## config.mk

```make
export PLATFORM = asap7
export DESIGN_NAME = pwm_capture
export DESIGN_NICKNAME = d
export VERILOG_FILES = /design/src/rtl/pwm_capture.sv
export SDC_FILE = /design/constraint.sdc
export NUM_CORES = 1
export LEC_CHECK = 0
export ABC_AREA = 1
export BUFFER_PORTS_ARGS = -buffer_cell BUFx2_ASAP7_75t_R
export CORE_MARGIN = 2.5
export CORE_UTILIZATION = 53
export CORNER = TC
export DETAILED_ROUTE_END_ITERATION = 12
export GPL_TIMING_DRIVEN = 1
export PLACE_DENSITY = 0.77
export SYNTH_ARGS = -nofsm -noshare
export SYNTH_HDL_FRONTEND = slang
export SYNTH_SLANG_ARGS = --single-unit
```

## constraint.sdc

```tcl
# times in ps, capacitances in fF
create_clock -name clk -period 250 [get_ports clk]
set_clock_uncertainty 5 [all_clocks]
set_input_delay 12.5 -clock clk [delete_from_list [all_inputs] [get_ports clk]]
set_output_delay 12.5 -clock clk [all_outputs]
set_load 1 [all_outputs]
```

## src/rtl/pwm_capture.sv

```systemverilog
// PWM input capture.
// Measures period and high time of an asynchronous pulse train in clk cycles.
// Results are published as a coherent pair with a one-cycle valid strobe.
// A sticky timeout flag is raised when the counter saturates without an edge.
module pwm_capture #(
  parameter int unsigned WIDTH = 16
) (
  input  logic             clk,
  input  logic             rst_n,
  input  logic             pwm_in,
  output logic [WIDTH-1:0] period_o,
  output logic [WIDTH-1:0] high_o,
  output logic             valid_o,
  output logic             timeout_o,
  output logic             level_o
);

  localparam logic [WIDTH-1:0] CntMax    = {WIDTH{1'b1}};
  // One below saturation: cnt+1 would reach 2^WIDTH-1, which is not reportable.
  localparam logic [WIDTH-1:0] SatThresh = {{(WIDTH-1){1'b1}}, 1'b0};

  typedef enum logic [1:0] {
    StWaitRise,
    StHigh,
    StLow,
    StTimeout
  } state_e;

  state_e state_q, state_d;

  logic             sync1_q, sync2_q, sync3_q;
  logic [WIDTH-1:0] cnt_q;
  logic [WIDTH-1:0] high_shadow_q;
  logic             discard_q;

  logic             rise_det, fall_det;
  logic             sat;
  logic [WIDTH-1:0] cnt_plus1;
  logic [WIDTH-1:0] cnt_sat_inc;

  // FSM control strobes
  logic cnt_clr;
  logic cnt_inc;
  logic high_latch;
  logic period_done;
  logic enter_timeout;
  logic report;

  assign rise_det    = sync2_q & ~sync3_q;
  assign fall_det    = ~sync2_q & sync3_q;
  assign level_o     = sync2_q;
  assign cnt_plus1   = cnt_q + 1'b1;
  assign cnt_sat_inc = (cnt_q == CntMax) ? cnt_q : cnt_plus1;
  assign sat         = (cnt_q >= SatThresh);
  assign report      = period_done & ~discard_q;

  // Two-flop synchronizer plus a third flop for edge detection.
  always_ff @(posedge clk) begin
    if (!rst_n) begin
      sync1_q <= 1'b0;
      sync2_q <= 1'b0;
      sync3_q <= 1'b0;
    end else begin
      sync1_q <= pwm_in;
      sync2_q <= sync1_q;
      sync3_q <= sync2_q;
    end
  end

  // FSM state register.
  always_ff @(posedge clk) begin
    if (!rst_n) begin
      state_q <= StWaitRise;
    end else begin
      state_q <= state_d;
    end
  end

  // Next-state and control decode; saturation wins over a coincident edge.
  always_comb begin
    state_d       = state_q;
    cnt_clr       = 1'b0;
    cnt_inc       = 1'b0;
    high_latch    = 1'b0;
    period_done   = 1'b0;
    enter_timeout = 1'b0;
    unique case (state_q)
      StWaitRise: begin
        if (rise_det) begin
          cnt_clr = 1'b1;
          state_d = StHigh;
        end
      end
      StHigh: begin
        if (sat) begin
          state_d = StTimeout;
        end else begin
          cnt_inc = 1'b1;
          if (fall_det) begin
            high_latch = 1'b1;
            state_d    = StLow;
          end
        end
      end
      StLow: begin
        if (sat) begin
          state_d = StTimeout;
        end else if (rise_det) begin
          period_done = 1'b1;
          cnt_clr     = 1'b1;
          state_d     = StHigh;
        end else begin
          cnt_inc = 1'b1;
        end
      end
      StTimeout: begin
        enter_timeout = 1'b1;
        state_d       = StWaitRise;
      end
      default: state_d = StWaitRise;
    endcase
  end

  // Cycle counter: cleared on a rising edge, counts while measuring.
  always_ff @(posedge clk) begin
    if (!rst_n) begin
      cnt_q <= '0;
    end else if (cnt_clr) begin
      cnt_q <= '0;
    end else if (cnt_inc) begin
      cnt_q <= cnt_sat_inc;
    end
  end

  // High time is held in a shadow so period/high publish as one pair.
  always_ff @(posedge clk) begin
    if (!rst_n) begin
      high_shadow_q <= '0;
    end else if (high_latch) begin
      high_shadow_q <= cnt_plus1;
    end
  end

  // Discard flag: first full period after reset or timeout is untrusted.
  always_ff @(posedge clk) begin
    if (!rst_n) begin
      discard_q <= 1'b1;
    end else if (enter_timeout) begin
      discard_q <= 1'b1;
    end else if (period_done) begin
      discard_q <= 1'b0;
    end
  end

  // Result registers, valid strobe and sticky timeout flag.
  always_ff @(posedge clk) begin
    if (!rst_n) begin
      period_o  <= '0;
      high_o    <= '0;
      valid_o   <= 1'b0;
      timeout_o <= 1'b0;
    end else begin
      valid_o <= report;
      if (report) begin
        period_o  <= cnt_plus1;
        high_o    <= high_shadow_q;
        timeout_o <= 1'b0;
      end else if (enter_timeout) begin
        timeout_o <= 1'b1;
      end
    end
  end

endmodule

```

## Yosys cells after proc, flatten, opt, wreduce, memory -nomap -nowiden

Cells that the tools add are included.

| cells by class | value |
|---|---|
| multiplexer cells | 17 |
| $add $sub $neg | 1 |
| bitwise gates (word level) | 8 |
| $lt $le $gt $ge | 1 |
| equality and inequality tests | 5 |
| reductions and logical operators | 5 |

Operators with widths:

| kind | count |
|---|---|
| 16-bit by 1-bit adder with 16-bit output (second input constant) | 1 |
| 16-bit == test (second input constant) | 1 |
| 16-bit >= comparator (second input constant) | 1 |
| 1-bit 2-to-1 mux | 10 |
| 2-bit 2-to-1 mux | 4 |
| 2-bit case mux with 4 select lines | 1 |
| 2-bit OR reduction | 3 |
| 1-bit inverter | 5 |
| 2-bit == test (second input constant) | 2 |
| 1-bit case mux with 2 select lines | 2 |
| 1-bit bitwise AND | 3 |
| 3-bit inequality test (second input constant) | 1 |
| 2-bit by 1-bit == test with 1-bit output (second input constant) | 1 |
| 2-bit zero test | 1 |
| 2-bit AND reduction | 1 |

| word-level totals | value |
|---|---|
| bits in registers | 72 |
| input bits | 3 |

## Logic depth before layout (Yosys ltp)

Gate-level depths: netlist (run 1).

| logic depth | value |
|---|---|
| depth in word-level cells | 7 |
| mapped depth | 9 |
| depth with buffers taken out | 9 |

## Worst setup path before layout (run 1)

OpenSTA, ideal clock, no wires.

| path | value |
|---|---|
| path kind | flip-flop to flip-flop |
| start | register cnt_q[5] |
| end | register period_o[10] |
| slack | -26.7 ps |
| arrival | 250.2 ps |
| stages on the path, launching flop included | 10 |
| period minus slack after synthesis | 276.7 ps |
| path buffers | 1 |
| data required time | 223.5 ps |
| library setup time | 21.5 ps |
| cell sequence | DFFHQNx1 > NOR2x2 > NAND2x2 > NOR2x2 > AOI21x1 > NAND3x2 > INVx3 > BUFx6f > NAND2x1 > AOI21x1 |

| between the ends | value |
|---|---|
| longest elaborated chain between the ends | 4 |

Ends and longest elaborated chain:

| element | RTL line | source |
|---|---|---|
| from (decl) | 32 | `logic [WIDTH-1:0] cnt_q;` |
| from (signal assigned) | 131 | `cnt_q <= cnt_sat_inc;` |
| 16-bit >= comparator | 54 | `assign sat = (cnt_q >= SatThresh);` |
| 1-bit 2-to-1 mux | 106 | `if (sat) begin` |
| 1-bit 2-to-1 mux | 87 | `unique case (state_q)` |
| 1-bit bitwise AND | 55 | `assign report = period_done & ~discard_q;` |
| to (signal assigned) | 165 | `period_o <= cnt_plus1;` |
| to (decl) | 11 | `output logic [WIDTH-1:0] period_o,` |

Several ways; a longest one is shown, not always the timed one.
A chain may end at the register's enable or synchronous reset.

## Worst setup path in the final report (run 1)

| path | value |
|---|---|
| start | register cnt_q[9] |
| end | register high_o[15] |

| between the ends | value |
|---|---|
| longest elaborated chain between the ends | 4 |

Ends and longest elaborated chain:

| element | RTL line | source |
|---|---|---|
| 16-bit >= comparator | 54 |  |
| 1-bit 2-to-1 mux | 106 |  |
| 1-bit 2-to-1 mux | 87 |  |
| 1-bit bitwise AND | 55 |  |
| to (signal assigned) | 166 | `high_o <= high_shadow_q;` |
| to (decl) | 12 | `output logic [WIDTH-1:0] high_o,` |

Every way passes these cells.

==> qor.yml, run 1 <==
end_kind: "flip-flop"
post-dp-hpwl_um: 710
gp_congestion: 0.530
syn_area_per_cell_um2: 0.129
rows: 35
drt_wl_total_um: 928
grt_max_degree: 26
whs_ps: 13.0
hold_viol: 0
clock_tree.root_cell: "BUFx2"
max_freq_mhz: 3710
layout-drive-gt1-share_pct: 42.6
status: "finished, violations left"
grt_usage_pct: 5.44
ant_nets: 0
slew_headroom_pct: 61.7
cap_viol_max_count: 0
wl_per_cell_um: 1.61
power.switching_w: 0.000190
yosysWarnings: 1
clock_power_share_pct: 33.7
ios: 38
cts_buffer_depth: 2
area_growth_pct: 29.3
maxSlewViolCount: 0
arrival_ps: 315
path_max_fanout: 10
vdd_drop_max_v: 0.00368
yosysSeqAreaShare_pct: 41.2
ys_types: 26
grt_pass1_wl_um: 1540
drt_iter0_drc: 21
syn-num-nets: 398
seq_power_share_pct: 52.5
diodes: 0
remaining_drc_errors: 0
cellPowerDensity_mw_per_mm2: 10200
dieWidth_um: 14.8
critPathKind: "flip-flop to flip-flop"
min_period_ps: 270
yosysTopAreaCellShare_pct: 41.2
die_y_um: 14.8
clk_pin_slew_ps: 42
hold_path.class: "primary input to flip-flop"
h-tree-depth: 3
p_comb_share_pct: 13.8
grt_pass1_vias: 3278
initial_core_util_pct: 55.5
setup_viol: 66
port_buffers: 37
cts_made_buffers: 9
p_leak_nw: 69.5
first_pass_iters: 2
yosys.area.top_type: "DFFHQNx1"
required_ps: 296
vias: 3423
wl_m2_um: 382
wl_m3_um: 448
routed-wl-m4_um: 65
final_util_pct: 71.7
power.total_w: 0.000673
p_int_w: 0.000483
grt_overflow: 0
violations: "setup timing"
dieArea_um2: 219
clk_latency_ps: 67
ys_ff_latch: 72
setup_ws_ps: -19.6
cts_tree: "done"
rsz0062_at_grt: "true"
p_sw_share_pct: 28.2
start_kind: "flip-flop"
period_share_pct: 108
synthTopCellsByArea: "DFFHQNx1 (41%), AOI21x1 (13%), NAND2x1 (11%), INVx1 (5.5%), NOR2x1 (5.2%)"
tightest_slew_ps: 123
syn_inst: 395
clock-sinks: 72
syn_area_um2: 50.9
nNetsFinal: 503
core_um2: 91.9
dp_slack_ps: -11.3
routed_via_density: 5.95
==> worst max-delay path, cell delays in order, from the launching register on <==
cell	delay, ps
DFFHQNx1	69
NOR2x2	20
NAND2x2	19
NOR2x2	17
AOI21x1	23
NAND3x2	23
BUFx4f	34
OR2x2	28
AOI21x1	12
==> synthesized netlist by cell type <==
cell      instances
DFFHQNx1         72
INVx1            64
NAND2x1          63
AOI21x1          57
NOR2x1           30
OR2x2            17
AO21x1           14
XOR2x2           11
AOI211x1          9
BUFx2             9
BUFx3             8
OA21x2            7
OAI21x1           7
AND2x2            6
NAND2x2           5
NOR2x2            3
AND3x1            2
NAND3x1           2
NOR3x1            2
AND4x1            1
BUFx6f            1
INVx2             1
INVx3             1
NAND3x2           1
OR3x1             1
XNOR2x2           1
==> power groups by stage <==
stage / combinational [W] / clock [W] / sequential, W
after global routing: 0.0000965 / 0.000241 / 0.000354
after detailed placement: 0.0000832 / 0 / 0.000370
final: 0.0000925 / 0.000227 / 0.000354
after CTS: 0.0000899 / 0.000227 / 0.000354
after floorplan: 0.0000546 / 0 / 0.000372
after global placement: 0.0000823 / 0 / 0.000370
==> kinds of logic after synthesis <==
family                 share of synthesized area, %
AO/OA/AOI/OAI                                  21.6
buffers and inverters                          8.70
AND/OR/NAND/NOR                                24.8
flip-flops                                     41.2
XOR/XNOR                                       3.78
==> registers in the layout, indices dropped and copies added (netlist names) <==
| name | cells |
|---|---|
| cnt_q | 16 |
| high_o | 16 |
| high_shadow_q | 16 |
| period_o | 16 |
| state_q | 2 |
| discard_q | 1 |
| level_o | 1 |
| sync1_q | 1 |
| sync3_q | 1 |
| timeout_o | 1 |
| valid_o | 1 |
==> routing by layer <==
layer  vias to the layer above  track usage (%)  share of wire [%]
M1                        1423                -                  -
M2                        1841             12.4                 41
M3                         125             10.7                 48
M4                          34             1.79                7.0
M5                           0             1.47                3.3
M6                           0                0                  0
M7                           -                0                  0
==> metrics by stage <==
stage / setup TNS [ps] / cells / cell area (um2)
3_5_place_dp: -276 / 545 / 60.7
5_1_grt: -1418 / 575 / 65.9
2_1_floorplan: -951 / 395 / 51.9
4_1_cts: -529 / 569 / 64.8
6_report: -761 / 575 / 65.9
3_3_place_gp: -167 / 545 / 60.7
==> cell type report <==
| cell class | count | area [um2] |
|---|---|---|
| multi-input cells | 239 | 27.5 |
| repair buffers | 112 | 10.7 |
| inverters | 66 | 3.05 |
| well taps | 70 | 2.04 |
| clock buffers | 11 | 1.21 |
| flip-flops and latches | 72 | 21.0 |
| fillers | 445 | 26.0 |
| clock inverters | 5 | 0.437 |
==> worst paths after layout <==
kind | cells after the start | slack, ps | startpoint | endpoint
setup / recovery | 8 | -20 | cnt_q[9] | high_o[15]
hold reg to reg | 1 | 44 | sync1_q | level_o
hold / removal | 4 | 13 | rst_n | period_o[12]
setup reg to reg | 8 | -20 | cnt_q[9] | high_o[15]
==> placed cells by master, fill, tap and decap left out, drive strengths merged <==
| master | n |
|---|---|
| AO21 | 14 |
| OAI21 | 7 |
| OA21 | 7 |
| OR2 | 17 |
| NOR3 | 2 |
| BUF | 123 |
| NAND2 | 68 |
| AOI21 | 57 |
| AND3 | 2 |
| DFFHQN | 72 |
| AND2 | 6 |
| AND4 | 1 |
| INV | 71 |
| XOR2 | 11 |
| OR3 | 1 |
| NOR2 | 33 |
| NAND3 | 3 |
| AOI211 | 9 |
| XNOR2 | 1 |
==> repair_timing <==
item / 4_1_cts / 5_1_grt
cloned: 1 / 0
setup endpoints to repair: 64 / 67
hold buffers: 5 / 1
resized for setup: 33 / 12
setup buffers: 4 / 5
pin swaps: 29 / 21
hold endpoints to repair: 12 / 1
Power figures use the tool's default switching activity.
==> inputs of run 2 (changes only) <==
- ABC_AREA: 1 -> default
==> qor.yml, run 2 <==
post-dp-hpwl_um: 658
place_area_um2: 55.3
rsz0062_at_grt: "true"
cellPowerDensity_mw_per_mm2: 10400
maxSlewViolCount: 0
syn_area_per_cell_um2: 0.133
cts_buffer_depth: 2
die_y_um: 14.4
min_period_ps: 306
gp_congestion: 0.560
grt_usage_pct: 5.39
fin_area_um2: 59.8
ys_ff_latch: 72
period_share_pct: 122
p_sw_share_pct: 26.0
routed_via_density: 6.42
violations: "setup timing"
path_max_fanout: 16
h-tree-depth: 3
ios: 38
cts_made_buffers: 9
diodes: 0
power.switching_w: 0.000162
rows: 34
yosys.area.top_type: "DFFHQNx1"
ys_types: 28
final_util_pct: 69.4
clock_tree.root_cell: "BUFx2"
synth_ff_type: "DFFHQNx1"
drt_iter0_drc: 39
drt_wl_total_um: 913
vdd_drop_max_v: 0.00316
hold_path.class: "primary input to flip-flop"
syn-num-nets: 359
numPlacedInstances: 484
yosysWarnings: 1
p_int_w: 0.000460
initial_core_util_pct: 54.7
arrival_ps: 352
critical-path-top-delay-family: "simple AND/OR/NAND/NOR gates"
clock-sinks: 72
tightest_slew_ps: 69.9
cts_tree: "done"
p_comb_share_pct: 8.5
cap_viol_max_count: 0
final_common_cell: "DFFHQNx1"
ant_nets: 0
yosysSeqAreaShare_pct: 44.5
clock_power_share_pct: 35.6
clk_pin_slew_ps: 39
remaining_drc_errors: 0
layout.cells.non_filler: 517
dieWidth_um: 14.4
syn_area_um2: 47.2
first_pass_iters: 4
start_kind: "flip-flop"
grt_overflow: 0
max_freq_mhz: 3270
synthTopCellsByArea: "DFFHQNx1 (44%), OA211x2 (11%), OA21x2 (5.6%), NAND2x1 (5.2%), AND2x2 (4.3%)"
synth.most_common_cell: "DFFHQNx1"
slowest_delay_ps: 61
vias: 3317
dieArea_um2: 208
grt_pass1_vias: 3144
critPathKind: "flip-flop to flip-flop"
syn_inst: 356
p_leak_nw: 70.3
setup_viol: 69
grt_pass1_wl_um: 1510
most-common-layout-cells: "DFFHQNx1 (72), BUFx2 (56), OA211x2 (43)"
slew_headroom_pct: 78.2
hold_viol: 0
status: "finished, violations left"
end_kind: "flip-flop"
grt_max_degree: 49
synthArstFlopShare_pct: 0
required_ps: 296
crit_chain: "OR4x2 > OR4x1 > BUFx6f > OR3x1 > AOI21x1 > BUFx6f > OA211x2"
layout-drive-gt1-share_pct: 57.9
clk_latency_ps: 64
core_um2: 86.3
path_buf_inv: 2
cpMaxStageDelayCell: "DFFHQNx1"
nNetsFinal: 447
wl_per_cell_um: 1.77
yosysTopAreaCellShare_pct: 44.5
area_growth_pct: 26.7
crit_top_cell: "BUFx6f"
synthTopCellsByCount: "DFFHQNx1 (72), OA211x2 (43), INVx1 (40)"
seq_power_share_pct: 55.9
setup_ws_ps: -56.0
port_buffers: 37
==> run 2: changes by cell type after synthesis, sizes merged, moves of 9 or more <==
cell    before  now
AOI21       57    1
OA211        0   43
NAND2       68   28
INV         66   40
OA21         7   26
AND2         6   23
AO21        14    3
NOR2        33   22
AND3         2   11
AOI211       9    0
==> run 2: layer usage <==
metal | share of wire (%) | up-vias | track usage [%] | wire [um]
M6 | 0 | 0 | 0 | 0
M7 | 0 | - | 0 | 0
M1 | - | 1363 | - | -
M2 | 38 | 1762 | 11.6 | 349
M5 | 2.6 | 0 | 1.41 | 24
M3 | 52 | 159 | 11.4 | 473
M4 | 7.2 | 33 | 1.52 | 66
==> run 2: timing repair <==
action	4_1_cts	5_1_grt
pin swaps	23	15
setup buffers	4	0
cloned	8	0
hold endpoints to repair	8	0
hold buffers	6	0
resized for setup	21	17
setup endpoints to repair	69	69
==> run 2: per-stage QoR <==
| step | hold WS, ps | worst slack (ps) | setup TNS (ps) | power (W) |
|---|---|---|---|---|
| global route | 4.28 | -64.8 | -3698 | 0.000635 |
| CTS | 4.19 | -56.1 | -3232 | 0.000622 |
| finish | 8.10 | -56.0 | -3271 | 0.000621 |
| global placement | 30.8 | -46.4 | -2451 | 0.000412 |
| detailed placement | 30.9 | -50.7 | -2672 | 0.000413 |
| floorplan | 13.5 | -80.3 | -4196 | 0.000401 |
==> run 2: cells by family (layout without fill, tap and decap cells) <==
logic type	after synthesis	count (layout)	synth area share, %
buf+inv	66	159	8.25
compound gates	89	89	21.1
fa+ha+maj	1	1	0.278
flops	72	72	44.5
simple gates	118	118	22.5
xor+xnor	10	10	3.40
==> run 2: worst paths after layout <==
path | cells after the start | endpoint | slack [ps] | from
max | 7 | cnt_q[3] | -56 | cnt_q[7]
min | 5 | sync1_q | 8 | pwm_in
max reg2reg | 7 | cnt_q[3] | -56 | cnt_q[7]
min reg2reg | 1 | level_o | 43 | sync1_q
==> run 2: area by class of cell <==
class / instances / area (um2)
clock buffers: 11 / 1.17
clock inverters: 5 / 0.452
fillers: 412 / 26.4
inverters: 40 / 1.75
multi-input cells: 218 / 24.1
flip-flops and latches: 72 / 21.0
well taps: 68 / 1.98
repair buffers: 103 / 9.36
==> run 2: power groups by stage <==
| stage | combinational [W] | sequential (W) | clock [W] |
|---|---|---|---|
| after floorplan | 0.0000360 | 0.000365 | 0 |
| after global placement | 0.0000494 | 0.000363 | 0 |
| after detailed placement | 0.0000499 | 0.000363 | 0 |
| after CTS | 0.0000523 | 0.000347 | 0.000222 |
| after global routing | 0.0000554 | 0.000348 | 0.000232 |
| final | 0.0000529 | 0.000347 | 0.000221 |
==> run 2: worst min-delay path: stages <==
cell and delay (ps):
BUFx2 15, BUFx2 18, BUFx2 17, AND2x2 18, BUFx2 17
==> inputs of run 3 (changes only) <==
- BUFFER_PORTS_ARGS: -buffer_cell BUFx2_ASAP7_75t_R -> default
- CORE_UTILIZATION: 53 -> 56
- DONT_BUFFER_PORTS: default -> 1
- MAX_ROUTING_LAYER: default -> M5
==> qor.yml, run 3 (same netlist as run 2, synthesis figures left out) <==
die_y_um: 14.2
most-common-layout-cells: "DFFHQNx1 (72), BUFx3 (45), OA211x2 (43)"
area_growth_pct: 24.0
grt_pass1_wl_um: 1520
whs_ps: 15.7
ios: 38
slew_headroom_pct: 43.3
path_max_fanout: 16
maxSlewViolCount: 0
first_pass_iters: 6
port_buffers: 0
violations: "setup timing"
initial_core_util_pct: 58.1
post-dp-hpwl_um: 652
cpMaxStageDelayCell: "DFFHQNx1"
remaining_drc_errors: 0
dieArea_um2: 201
min_period_ps: 302
drt_wl_total_um: 974
start_kind: "flip-flop"
drt_iter0_drc: 76
slowest_delay_ps: 62
grt_max_degree: 56
clk_pin_slew_ps: 38
dp_slack_ps: -53.4
wl_per_cell_um: 1.99
final_util_pct: 72.0
rows: 33
clock-sinks: 72
p_leak_nw: 67.5
vdd_drop_max_v: 0.00449
rsz0062_at_grt: "true"
nNetsFinal: 422
grt_overflow: 0
place_area_um2: 52.5
final_common_cell: "DFFHQNx1"
diodes: 0
cap_viol_max_count: 0
cts_made_buffers: 9
fin_area_um2: 58.6
setup_ws_ps: -52.1
tightest_slew_ps: 181
core_um2: 81.3
cts_tree: "done"
end_kind: "flip-flop"
critPathKind: "flip-flop to flip-flop"
status: "finished, violations left"
cts_buffer_depth: 2
h-tree-depth: 3
required_ps: 298
crit_top_cell: "BUFx6f"
fillCellCount: 380
arrival_ps: 350
multiInputGateArea_um2: 24.3
ant_nets: 0
hold_path.class: "primary input to flip-flop"
cellPowerDensity_mw_per_mm2: 11600
grt_usage_pct: 7.73
layout-drive-gt1-share_pct: 56.4
grt_pass1_vias: 2984
max_freq_mhz: 3310
seq_area_um2: 21.0
crit_chain: "OR4x2 > OR4x1 > BUFx6f > OR3x1 > AOI21x1 > BUFx6f > OA211x2"
clk_latency_ps: 65
vias: 3320
routed_via_density: 6.78
clock_tree.root_cell: "BUFx2"
setup_viol: 69
hold_viol: 0
period_share_pct: 121
gp_congestion: 0.589
dieWidth_um: 14.2
[run 3: critical path: cells and delay by family (launching register included)]
kind                   cells  cell delay [ps]
and+or+nand+nor            3              125
AOI/OAI and AO/OA          2               45
DFF                        1               62
buffers and inverters      2               49
[run 3: area by class of cell]
type                    instances  area share, %
inverters                      40           2.99
repair buffers                 78           12.6
flip-flops and latches         72           35.9
clock buffers                  13           3.16
clock inverters                 3          0.498
well taps                      66           3.29
multi-input cells             218           41.6
[run 3: what timing repair did]
item	CTS	global route
cloned	8	0
pin swaps	28	9
endpoints found under the setup margin	69	69
hold endpoints to repair	60	1
hold buffers	13	1
setup buffers	4	2
resized for setup	14	21
[run 3: through the flow]
| step | power (W) | std cells | TNS (ps) |
|---|---|---|---|
| after floorplan | 0.000401 | 356 | -4196 |
| after global placement | 0.000408 | 446 | -2403 |
| after detailed placement | 0.000408 | 446 | -2486 |
| after CTS | 0.000679 | 487 | -2950 |
| final | 0.000679 | 490 | -3098 |
| after global routing | 0.000693 | 490 | -3436 |
[run 3: per-layer routing]
| layer | vias up | share of wire [%] | routed length (um) | track usage (%) |
|---|---|---|---|---|
| M7 | - | 0 | 0 | - |
| M6 | 0 | 0 | 0 | - |
| M5 | 0 | 3.8 | 37 | 1.57 |
| M4 | 35 | 8.2 | 80 | 2.32 |
| M3 | 181 | 51 | 501 | 12.3 |
| M2 | 1791 | 36 | 354 | 12.5 |
| M1 | 1313 | - | - | - |
[run 3: path summary, 6_finish.rpt]
check	slack, ps	to	from	depth (start not counted)
max	-52	cnt_q[3]	cnt_q[6]	7
min	16	state_q[0]	rst_n	2
max reg2reg	-52	cnt_q[3]	cnt_q[6]	7
min reg2reg	45	discard_q	discard_q	1
[run 3: report_power, final]
part | switching [W] | total (W) | internal [W]
clock network | 0.000131 | 0.000277 | 0.000146
logic | 0.0000284 | 0.0000548 | 0.0000263
registers | 0.00000287 | 0.000347 | 0.000344
